**src/rtl/posit_normalize_pkg.sv**
```systemverilog
// Shared posit definitions: field-width helpers, special bit patterns and the
// flag record that rides alongside a value through the normalizer pipeline.
package posit_defines;

  // Scale must span +/-(N-2)*2^ES with headroom so out-of-range inputs can be seen.
  function automatic int get_scale_width(input int n, input int es);
    return $clog2(n - 1) + es + 1;
  endfunction

  // Widest fraction a posit can carry: sign, two regime bits and ES exponent bits removed.
  function automatic int get_fraction_width(input int n, input int es);
    return n - 3 - es;
  endfunction

  function automatic logic [63:0] posit_maxpos(input int n);
    return (64'd1 << (n - 1)) - 64'd1;
  endfunction

  function automatic logic [63:0] posit_minpos(input int n);
    return (n > 1) ? 64'd1 : 64'd0;
  endfunction

  function automatic logic [63:0] posit_nar(input int n);
    return 64'd1 << (n - 1);
  endfunction

  typedef struct packed {
    logic sign;
    logic inf;
    logic zero;
    logic clamp_hi;
    logic clamp_lo;
  } posit_flags_t;

endpackage

```
**src/rtl/posit_normalize_rne.sv**
```systemverilog
// Round-to-nearest-even on an N-1 bit posit magnitude, with saturation so the
// result is never zero and never exceeds maxpos.
module posit_rne_round
  import posit_defines::*;
#(
  parameter int POSIT_WIDTH = 8
) (
  input  logic [POSIT_WIDTH-2:0] mag,
  input  logic                   g,
  input  logic                   s,
  input  logic                   clamp_hi,
  input  logic                   clamp_lo,
  output logic [POSIT_WIDTH-2:0] rounded
);

  localparam int N = POSIT_WIDTH;
  localparam logic [N-2:0] MAX_MAG = (N-1)'(posit_maxpos(N));
  localparam logic [N-2:0] MIN_MAG = (N-1)'(posit_minpos(N));

  logic         round_up;
  logic [N-1:0] sum;

  always_comb begin
    round_up = g && (s || mag[0]);
    sum      = {1'b0, mag} + {{(N-1){1'b0}}, round_up};
    if (clamp_hi) begin
      rounded = MAX_MAG;
    end else if (clamp_lo) begin
      rounded = MIN_MAG;
    end else if (sum[N-1]) begin
      rounded = MAX_MAG;
    end else if (sum[N-2:0] == '0) begin
      rounded = MIN_MAG;
    end else begin
      rounded = sum[N-2:0];
    end
  end

endmodule

```
**src/rtl/posit_normalize.sv**
```systemverilog
// Three-stage encoder from denormalized {sign, inf, zero, scale, fraction} to
// packed posit bits: classify/clamp, regime assembly, then round and finish.
module posit_normalize
  import posit_defines::*;
#(
  parameter int  POSIT_WIDTH = 8,
  parameter int  POSIT_ES    = 0,
  localparam int SCALE_W     = get_scale_width(POSIT_WIDTH, POSIT_ES),
  localparam int FRAC_W      = get_fraction_width(POSIT_WIDTH, POSIT_ES)
) (
  input  logic                   clk,
  input  logic                   rst,
  input  logic                   in_valid,
  output logic                   in_ready,
  input  logic                   in_sign,
  input  logic                   in_inf,
  input  logic                   in_zero,
  input  logic [SCALE_W-1:0]     in_scale,
  input  logic [FRAC_W-1:0]      in_fraction,
  output logic                   out_valid,
  input  logic                   out_ready,
  output logic [POSIT_WIDTH-1:0] out_posit
);

  localparam int N    = POSIT_WIDTH;
  localparam int ES   = POSIT_ES;
  localparam int EF_W = ES + FRAC_W;
  localparam int W2   = 2 * N;
  localparam logic signed [SCALE_W-1:0] MAX_SCALE = SCALE_W'((N - 2) << ES);
  localparam logic [N-1:0] NAR = N'(posit_nar(N));

  typedef struct packed {
    posit_flags_t               flags;
    logic signed [SCALE_W-1:0]  k;
    logic [EF_W-1:0]            ef;
  } s1_rec_t;

  typedef struct packed {
    posit_flags_t flags;
    logic [N-2:0] mag;
    logic         g;
    logic         s;
  } s2_rec_t;

  // Handshake: a stage loads when it is empty or its content moves on this cycle.
  logic v1_q, v1_d, v2_q, v2_d, v3_q, v3_d;
  logic ld1, ld2, ld3;

  always_comb begin
    ld3      = !v3_q || out_ready;
    ld2      = !v2_q || ld3;
    ld1      = !v1_q || ld2;
    in_ready = ld1;
    v1_d     = ld1 ? in_valid : v1_q;
    v2_d     = ld2 ? v1_q : v2_q;
    v3_d     = ld3 ? v2_q : v3_q;
  end

  // S1: clamp the scale, split into regime k and the exponent+fraction tail.
  logic signed [SCALE_W-1:0] scale_s, scale_c;
  logic [EF_W-1:0]           ef_c;
  s1_rec_t                   s1_c, s1_d, s1_q;

  always_comb begin
    scale_s             = signed'(in_scale);
    s1_c                = '0;
    s1_c.flags.sign     = in_sign;
    s1_c.flags.inf      = in_inf;
    s1_c.flags.zero     = in_zero && !in_inf;
    s1_c.flags.clamp_hi = scale_s > MAX_SCALE;
    s1_c.flags.clamp_lo = scale_s < -MAX_SCALE;
    if (s1_c.flags.clamp_hi) begin
      scale_c = MAX_SCALE;
    end else if (s1_c.flags.clamp_lo) begin
      scale_c = -MAX_SCALE;
    end else begin
      scale_c = scale_s;
    end
    s1_c.k  = scale_c >>> ES;
    s1_c.ef = ef_c;
    s1_d    = ld1 ? s1_c : s1_q;
  end

  if (ES == 0) begin : g_no_exp
    assign ef_c = in_fraction;
  end else begin : g_exp
    assign ef_c = {scale_c[ES-1:0], in_fraction};
  end

  // S2: an arithmetic shift of {10,...} or {01,...} grows the regime run in place.
  logic [SCALE_W-1:0] shamt;
  logic [W2-1:0]      seed, word;
  s2_rec_t            s2_c, s2_d, s2_q;

  always_comb begin
    shamt      = s1_q.k[SCALE_W-1] ? ~s1_q.k : s1_q.k;
    seed       = {(s1_q.k[SCALE_W-1] ? 2'b01 : 2'b10), s1_q.ef, {(W2-2-EF_W){1'b0}}};
    word       = $signed(seed) >>> shamt;
    s2_c.flags = s1_q.flags;
    s2_c.mag   = word[W2-1 -: N-1];
    s2_c.g     = word[N];
    s2_c.s     = |word[N-1:0];
    s2_d       = ld2 ? s2_c : s2_q;
  end

  // S3: round, apply sign, resolve specials.
  logic [N-2:0] rounded;
  logic [N-1:0] mag_full, posit_c, posit_d, posit_q;

  posit_rne_round #(
    .POSIT_WIDTH(N)
  ) u_round (
    .mag      (s2_q.mag),
    .g        (s2_q.g),
    .s        (s2_q.s),
    .clamp_hi (s2_q.flags.clamp_hi),
    .clamp_lo (s2_q.flags.clamp_lo),
    .rounded  (rounded)
  );

  always_comb begin
    mag_full = {1'b0, rounded};
    if (s2_q.flags.inf) begin
      posit_c = NAR;
    end else if (s2_q.flags.zero) begin
      posit_c = '0;
    end else if (s2_q.flags.sign) begin
      posit_c = ~mag_full + 1'b1;
    end else begin
      posit_c = mag_full;
    end
    posit_d = ld3 ? posit_c : posit_q;
  end

  always_ff @(posedge clk or posedge rst) begin
    if (rst) begin
      v1_q    <= 1'b0;
      v2_q    <= 1'b0;
      v3_q    <= 1'b0;
      s1_q    <= '0;
      s2_q    <= '0;
      posit_q <= '0;
    end else begin
      v1_q    <= v1_d;
      v2_q    <= v2_d;
      v3_q    <= v3_d;
      s1_q    <= s1_d;
      s2_q    <= s2_d;
      posit_q <= posit_d;
    end
  end

  assign out_valid = v3_q;
  assign out_posit = posit_q;

endmodule

```
**config.mk**
```make
export PLATFORM = asap7
export DESIGN_NAME = posit_normalize
export DESIGN_NICKNAME = d
export VERILOG_FILES = /design/src/rtl/posit_normalize_pkg.sv /design/src/rtl/posit_normalize_rne.sv /design/src/rtl/posit_normalize.sv
export SDC_FILE = /design/constraint.sdc
export NUM_CORES = 1
export LEC_CHECK = 0
export BUFFER_PORTS_ARGS = -buffer_cell BUFx2_ASAP7_75t_R
export CAP_MARGIN = 30
export CORE_UTILIZATION = 54
export CORNER = BC
export CTS_CLUSTER_SIZE = 14
export DETAILED_ROUTE_END_ITERATION = 8
export PLACE_DENSITY = 0.75
export SLEW_MARGIN = 20
export SYNTH_ARGS = -nofsm -noshare
export SYNTH_HDL_FRONTEND = slang
export SYNTH_HIERARCHICAL = 1
export SYNTH_MINIMUM_KEEP_SIZE = 0
export SYNTH_SLANG_ARGS = --single-unit
```
**constraint.sdc**
```tcl
# times in ps, capacitances in fF
create_clock -name clk -period 350 [get_ports clk]
set_input_delay 105 -clock clk [delete_from_list [all_inputs] [get_ports clk]]
set_output_delay 105 -clock clk [all_outputs]
set_load 2 [all_outputs]
```
# [Yosys cells after proc, flatten, opt, wreduce, memory -nomap -nowiden]
# Cells that the tools add are included.
# W data, S select, Z words.
[classes] n_addsub=2 multipliers=0 n_div=0 order_cmp=2 eq_ne=0 n_shift=1 mux=11 bitwise_logic=2 n_reduce_logical=12
[op_table] operator="$mux W7" count=4
[op_table] operator="$mux W8" count=3
[op_table] operator="$sshr A16 B4 Y16" count=1
[op_table] operator="$mux W4" count=3
[op_table] operator="$add A7 B1 Y8" count=1
[op_table] operator="$add A8 B1 Y8 const B" count=1
[op_table] operator="$not A7 Y8" count=1
[op_table] operator="$reduce_or A8 Y1" count=1
[op_table] operator="$logic_not A7 Y1" count=1
[op_table] operator="$gt A4 B4 Y1 const B" count=1
[op_table] operator="$logic_not A1 Y1" count=4
[op_table] operator="$logic_or A1 B1 Y1" count=4
[op_table] operator="$lt A4 B4 Y1 const B" count=1
[op_table] operator="$not A4 Y4" count=1
[op_table] operator="$logic_and A1 B1 Y1" count=2
[op_table] operator="$mux W2" count=1
[word_totals] register_bits=39 latchBits=0 ram_bits=0 romBits=0 inputBits=16 word_cells=49 n_memories=0

# [Depth between registers and ports, before layout]
# Gate-level depths: netlist of run 1.
[logic_depth] depth_word=13 mapped_depth=9 ltp_nobuf=9

# [By module]
# The synthesis of run 1 kept the hierarchy.
[by_module_without_submodules] mod="posit_normalize" instances=1 cells_per_inst=235 area_each_um2=32.892
[by_module_without_submodules] mod="posit_rne_round" instances=1 cells_per_inst=34 area_each_um2=3.689

# [Worst setup path before layout of run 1]
# OpenSTA, ideal clock, no wires.
[synth_path] kind="input -> output" from="in out_ready" to="out in_ready" t_arrival_ps=206.3 slack_ps=38.7 stages=6 path_buffers=3 cell_sequence="OR3x1 BUFx6f NOR2x2 INVx2 BUFx4f BUFx4f"
[synth_between] elab_chain_len=3
[synth_lines] item="from (decl)" line_no="posit_normalize.sv:21" source="input logic out_ready,"
[synth_lines] item="$logic_or A1 B1 Y1" line_no="posit_normalize.sv:50" source="ld3 = !v3_q || out_ready;"
[synth_lines] item="$logic_or A1 B1 Y1" line_no="posit_normalize.sv:51" source="ld2 = !v2_q || ld3;"
[synth_lines] item="$logic_or A1 B1 Y1" line_no="posit_normalize.sv:52" source="ld1 = !v1_q || ld2;"
[synth_lines] item="to (decl)" line_no="posit_normalize.sv:14" source="output logic in_ready,"
# No other way between the ends.

# [Worst setup path in the final report of run 1]
# Ends and elaborated chain as after synthesis.

==> results.toml, run 1 <==
[placed_design]
gp_congestion = 0.525
hpwl_um = 421
dp.cells = 383
port_buffers = 25

[setup_path]
slowest_stage = "OR3x1"
critPathArrivalTime_ps = 192
crit_chain = "BUFx2, OR3x1, NOR2x2, INVx2, BUFx2"
criticalPathCategory = "primary input to primary output"
critPathCaptureType = "primary output"
cpMostUsedCell = "BUFx2"
startpoint_type = "primary input"
worst_ep_required_time_ps = 245
crit_buf_inv = 3
crit_fanout = 10
critical-path-top-delay-family = "simple AND/OR/NAND/NOR gates"
crit_path_max_incr_delay_ps = 28

[grt]
grt_max_degree = 40
first_global_vias = 2209
grt.overflow.total = 0
grt_pass1_wl_um = 942
grt_util_all_layers_pct = 6.94

[finish]
fin_cells = 391
multi_input_area_um2 = 18.6
area_growth_pct = 13.4
nets = 346
antenna_cells = 0
seq_area_um2 = 14.8
fillCellCount = 400
drive_gt1_share_pct = 32.0
final_core_util_pct = 62.8

[floorplanning]
start_util_pct = 55.4
die-area_um2 = 105
pin_count = 26
row_count = 30
core-area_um2 = 66.0
die_height_um = 10.2
die_x_um = 10.2

[clocking]
clk_pin_slew_ps = 32
cts-buffers-inserted = 5
cts_resized = 0
cts_tree = "built"
cts_setup_buffers = 0
cts_buffer_depth = 2
cts.sinks = 39
cts_hold_buf = 0
clk_latency_ps = 42
htree_num_levels = 2
root_buffer = "BUFx2"

[power_and_ir_drop]
p_per_area_nw_per_um2 = 14000
ir_worst_vdd_mv = 2.86
seqPwrFrac_pct = 36.1
p_total_mw = 0.579
power.internal_mw = 0.352
power.switching_mw = 0.227
switching_share_pct = 39.3
p_comb_share_pct = 48.3
pwr-share-clk_pct = 15.6
p_leak_nw = 20.3

[route]
firstDrtPassIters = 2
drc = 0
postRouteWirelength_um = 538
drt_iter0_markers = 72
viasPerCell = 6.08
num_vias = 2376
ant_nets = 0
wl_per_cell_um = 1.38

[sta]
fin_crit_sh_pct = 84.9
hold_violations = 0
fmax_mhz = 3370
final_max_slew_viol_count = 0
relSlewSlack_pct = 61.1
setup_tns_ps = 0
worstMarginPinSlew_ps = 124
period_needed_ps = 297
skew_ps = 4.91
rsz0062_at_grt = "false"
setup_viol = 0

[yosys]
netlist.area_leader.share_pct = 40.4
syn_area_per_cell_um2 = 0.136
yosysMostFrequentCell = "INVx1"
yosys-top-cells-area = "DFFASRHQNx1, AO21x1, INVx1, OA21x2, OR3x1"
synth_top_cell_by_area = "DFFASRHQNx1"
ys_seq_area_share_pct = 40.4
yosysWarnings = 33
ys_seq_elements = 39
async_flop_share_pct = 100
synth.distinct_cells = 39
netlist_area_um2 = 36.6
ys.flop_type = "DFFASRHQNx1"
synth_commonest_cells = "INVx1, DFFASRHQNx1, AO21x1"
netlist_instances = 269

[worst_hold_path]
hold_class = "register to register"

[status]
outcome = "finished, final reports clean"

[job]
max_cap_violations = 0
routing by layer:
layer	vias to the layer above	share of wire [%]	GRT usage (%)	wire, um
M3	93	52	14.2	279
M2	1292	38	15.2	202
M7	-	0	0	0
M6	0	0	0	0
M5	0	2.6	2.09	14
M4	15	7.6	2.40	41
M1	976	-	-	-
through the flow:
stage | cell area (um^2) | hold WS [ps] | setup slack, ps
after floorplan | 38.2 | 36.5 | 38.7
after global routing | 41.5 | 40.2 | 50.0
after global placement | 40.8 | 37.7 | 53.7
after detailed placement | 40.8 | 38.1 | 53.7
final | 41.5 | 38.7 | 52.9
after CTS | 41.5 | 38.9 | 53.2
cells in the final DEF (no fill, tap or decap), drive strengths merged, types with 4 or more instances in the layout:
| cell type | synthesis | final |
|---|---|---|
| AND2 | 12 | 12 |
| AND4 | 5 | 5 |
| AO21 | 31 | 31 |
| BUF | 12 | 33 |
| DFFASRHQN | 39 | 39 |
| INV | 42 | 45 |
| MAJ | 5 | 5 |
| NAND2 | 14 | 14 |
| NOR2 | 15 | 15 |
| OA21 | 15 | 15 |
| OA211 | 8 | 8 |
| OAI21 | 4 | 4 |
| OAI22 | 6 | 6 |
| OR2 | 9 | 9 |
| OR3 | 17 | 17 |
| TIEHI | 1 | 39 |
| XNOR2 | 9 | 9 |
| XOR2 | 6 | 6 |
path summary, 6_finish.rpt:
| path | startpoint | end | slack [ps] | cells past startpoint |
|---|---|---|---|---|
| setup / recovery | out_ready | in_ready | 53 | 5 |
| hold / removal | s1_q[11] | s1_q[11] | 39 | 1 |
| setup reg to reg | s2_q[2] | out_posit[7] | 93 | 9 |
| hold reg to reg | s1_q[11] | s1_q[11] | 39 | 1 |
| max in group asynchronous | rst | s2_q[7] | 239 | 3 |
| min in group asynchronous | rst | v1_q | 84 | 3 |
registers in the layout, summed over array words and instances, names as in the netlist:
signal and flops:
s2_q 14, s1_q 14, v2_q 1, out_valid 1
v1_q 1, out_posit 8
cell type report:
cell class / count / share of cell area (%)
Multi-Input combinational cell: 175 / 44.9
Sequential cell: 39 / 35.7
Timing Repair Buffer: 28 / 5.03
Inverter: 42 / 4.50
Tap cell: 60 / 4.22
Tie cell: 39 / 4.11
Clock buffer: 5 / 0.879
Clock inverter: 3 / 0.668
logic make-up after synthesis:
kind of cell    count (synthesis)  share of synthesized area (%)
xor+xnor                       15                           6.66
simple gates                   82                           20.9
flops                          39                           40.4
fa+ha+maj                       5                           1.79
buf+inv                        54                           8.53
other cells                     1                          0.120
compound gates                 73                           21.6
worst reg2reg max path, delay by kind of cell (launching register included):
kind            cells  stage delay [ps]
xor+xnor            1               21
compound gates      3               54
flops               1               43
simple gates        4              115
buf+inv             1               23
power groups by stage:
stage | combinational (mW) | sequential (mW) | clock, mW
finish | 0.280 | 0.209 | 0.0903
floorplan | 0.263 | 0.204 | 0
global placement | 0.278 | 0.213 | 0
global route | 0.293 | 0.211 | 0.0959
CTS | 0.281 | 0.209 | 0.0920
detailed placement | 0.280 | 0.214 | 0
(Power assumes the default switching activity.)
==> run 2, diff against run 1 <==
- ABC_AREA: unset -> 1
- clock period: 350 -> 310 ps (I/O delays scaled with it)
==> run 2 against run 1 <==
- largest cell class unchanged
- sequential power rose by 12%
- worst hold slack gained 0.27 ps
- final cell count grew 4.3%
- total power is 17% higher
- worst setup slack lost 33 ps
- critical endpoint unchanged
- register-to-register slack got worse by 71 ps
- critical path depth increased by 2
- first-iteration DRC count decreased by 60%
- via count shrank 0.29%
==> results.toml, run 2 <==
[placed_design]
hpwl_um = 436
port_buffers = 25
dp.cells = 400
dp_slack_ps = 20.8
gp_congestion = 0.546

[worst_hold_path]
hold_path_depth = 1
min_to = "s2_q[5]"
hold_path_startpoint = "s2_q[5]"
hold_class = "register to register"

[power_and_ir_drop]
p_per_area_nw_per_um2 = 16100
p_total_mw = 0.677
ir_worst_vdd_mv = 3.43
p_leak_nw = 19.6

[clocking]
cts_tree = "built"
root_buffer = "BUFx2"
cts_hold_buf = 0
cts_resized = 0
cts_buffer_depth = 2
clk_latency_ps = 42
cts.sinks = 39
htree_num_levels = 2
cts_setup_buffers = 0
clk_pin_slew_ps = 30
cts-buffers-inserted = 5

[setup_path]
slowest_stage = "AND2x4"
critPathArrivalTime_ps = 197
crit_chain = "BUFx2, NOR2x2, AND2x4, INVx2, NOR2x2, INVx2, BUFx2"
criticalPathCategory = "primary input to primary output"
crit_fanout = 12
r2r_cells = 14
startpoint = "out_ready"
worst_ep_required_time_ps = 217
critPathCaptureType = "primary output"
startpoint_type = "primary input"
r2r_slack_ps = 23
crit_path_max_incr_delay_ps = 23
r2r-end = "out_posit[6]"
r2r_start = "s2_q[2]"

[route]
ant_nets = 0
wl_per_cell_um = 1.31
drt_iter0_markers = 29
viasPerCell = 5.81
num_vias = 2369
firstDrtPassIters = 2
postRouteWirelength_um = 534
drc = 0

[finish]
drive_gt1_share_pct = 23.0
final_core_util_pct = 63.6
final_common_cell = "INVx1"
mostFrequentLayoutCells = "INVx1, DFFASRHQNx1, TIEHIx1, BUFx2, NAND2x1"
seq_area_um2 = 14.8
fin_cells = 408
area_growth_pct = 15.4
fillCellCount = 366
nets = 363
antenna_cells = 0
multi_input_area_um2 = 18.5

[sta]
period_needed_ps = 290
worstMarginPinSlew_ps = 89.9
relSlewSlack_pct = 71.9
layout_setup_ws_ps = 19.9
hold_violations = 0
rsz0062_at_grt = "false"
setup_viol = 0
fin_crit_sh_pct = 93.6
fmax_mhz = 3450
final_max_slew_viol_count = 0
setup_tns_ps = 0
skew_ps = 4.64

[yosys]
ys_seq_area_share_pct = 40.6
synth.distinct_cells = 34
ys_seq_elements = 39
synth_top_cell_by_area = "DFFASRHQNx1"
netlist_instances = 280
ys.flop_type = "DFFASRHQNx1"
yosysMostFrequentCell = "INVx1"
yosysWarnings = 33
netlist_area_um2 = 36.4
netlist.area_leader.share_pct = 40.6
yosys-top-cells-area = "DFFASRHQNx1, OAI21x1, NAND2x1, AOI21x1, INVx1"
syn_area_per_cell_um2 = 0.130
async_flop_share_pct = 100
synth_commonest_cells = "INVx1, DFFASRHQNx1, NAND2x1"

[status]
outcome = "finished, final reports clean"

[floorplanning]
pin_count = 26
start_util_pct = 55.1
core-area_um2 = 66.0
die-area_um2 = 104
die_height_um = 10.2
die_x_um = 10.2
row_count = 30

[grt]
grt_max_degree = 40
grt_pass1_wl_um = 925
first_global_vias = 2244
grt_util_all_layers_pct = 7.01
grt.overflow.total = 0

[job]
max_cap_violations = 0
-- run 2: cell types whose count changed after synthesis, moves of 10 or more --
cell | previous run | this run
INVx1 | 40 | 50
OAI21x1 | 4 | 21
NOR2x1 | 14 | 25
OA21x2 | 15 | 1
AOI21x1 | 3 | 19
OR3x1 | 17 | 2
NAND2x1 | 14 | 26
-- run 2: logic make-up after synthesis --
| family | synth area share [%] |
|---|---|
| flops | 40.6 |
| buf+inv | 8.57 |
| fa+ha+maj | 0.360 |
| simple gates | 24.2 |
| compound gates | 23.9 |
| xor+xnor | 2.24 |
| other cells | 0.120 |
-- run 2: cell type report --
| type | count | share of cell area [%] |
|---|---|---|
| Tie cell | 39 | 4.06 |
| Sequential cell | 39 | 35.2 |
| Multi-Input combinational cell | 178 | 44.0 |
| Timing Repair Buffer | 29 | 5.17 |
| Inverter | 55 | 5.90 |
| Clock buffer | 5 | 0.867 |
| Tap cell | 60 | 4.16 |
| Clock inverter | 3 | 0.694 |
-- run 2: worst max path at each step --
stage                               to  cells after the start
after floorplan           out_posit[6]                     14
after global placement        in_ready                      7
after detailed placement      in_ready                      7
after CTS                     in_ready                      7
after global routing      out_posit[6]                     14
final                         in_ready                      7
-- run 2: worst max-delay path, delay by kind of cell --
| family | cells | cell delay [ps] |
|---|---|---|
| buffers and inverters | 4 | 60 |
| AND/OR/NAND/NOR | 3 | 40 |
-- run 2: power by group --
part / internal (mW) / leakage (nW) / switching [mW]
registers: 0.209 / 4.51 / 0.0245
clock network: 0.0301 / 0.446 / 0.0742
logic: 0.135 / 14.7 / 0.204
-- run 2: through the flow --
stage / hold WS [ps] / instance area (um^2)
global placement: 38.1 / 41.4
floorplan: 36.9 / 38.1
finish: 38.9 / 42.0
global route: 40.5 / 42.0
detailed placement: 38.4 / 41.4
CTS: 39.0 / 42.0
-- run 2: metal layers --
layer | global-route usage, % | routed length, um | share of wire (%) | up-vias
M7 | 0 | 0 | 0 | -
M6 | 0 | 0 | 0 | 0
M5 | 1.96 | 16 | 3.0 | 0
M4 | 2.64 | 37 | 6.9 | 18
M3 | 14.6 | 272 | 51 | 82
M2 | 15.1 | 207 | 39 | 1285
M1 | - | - | - | 984
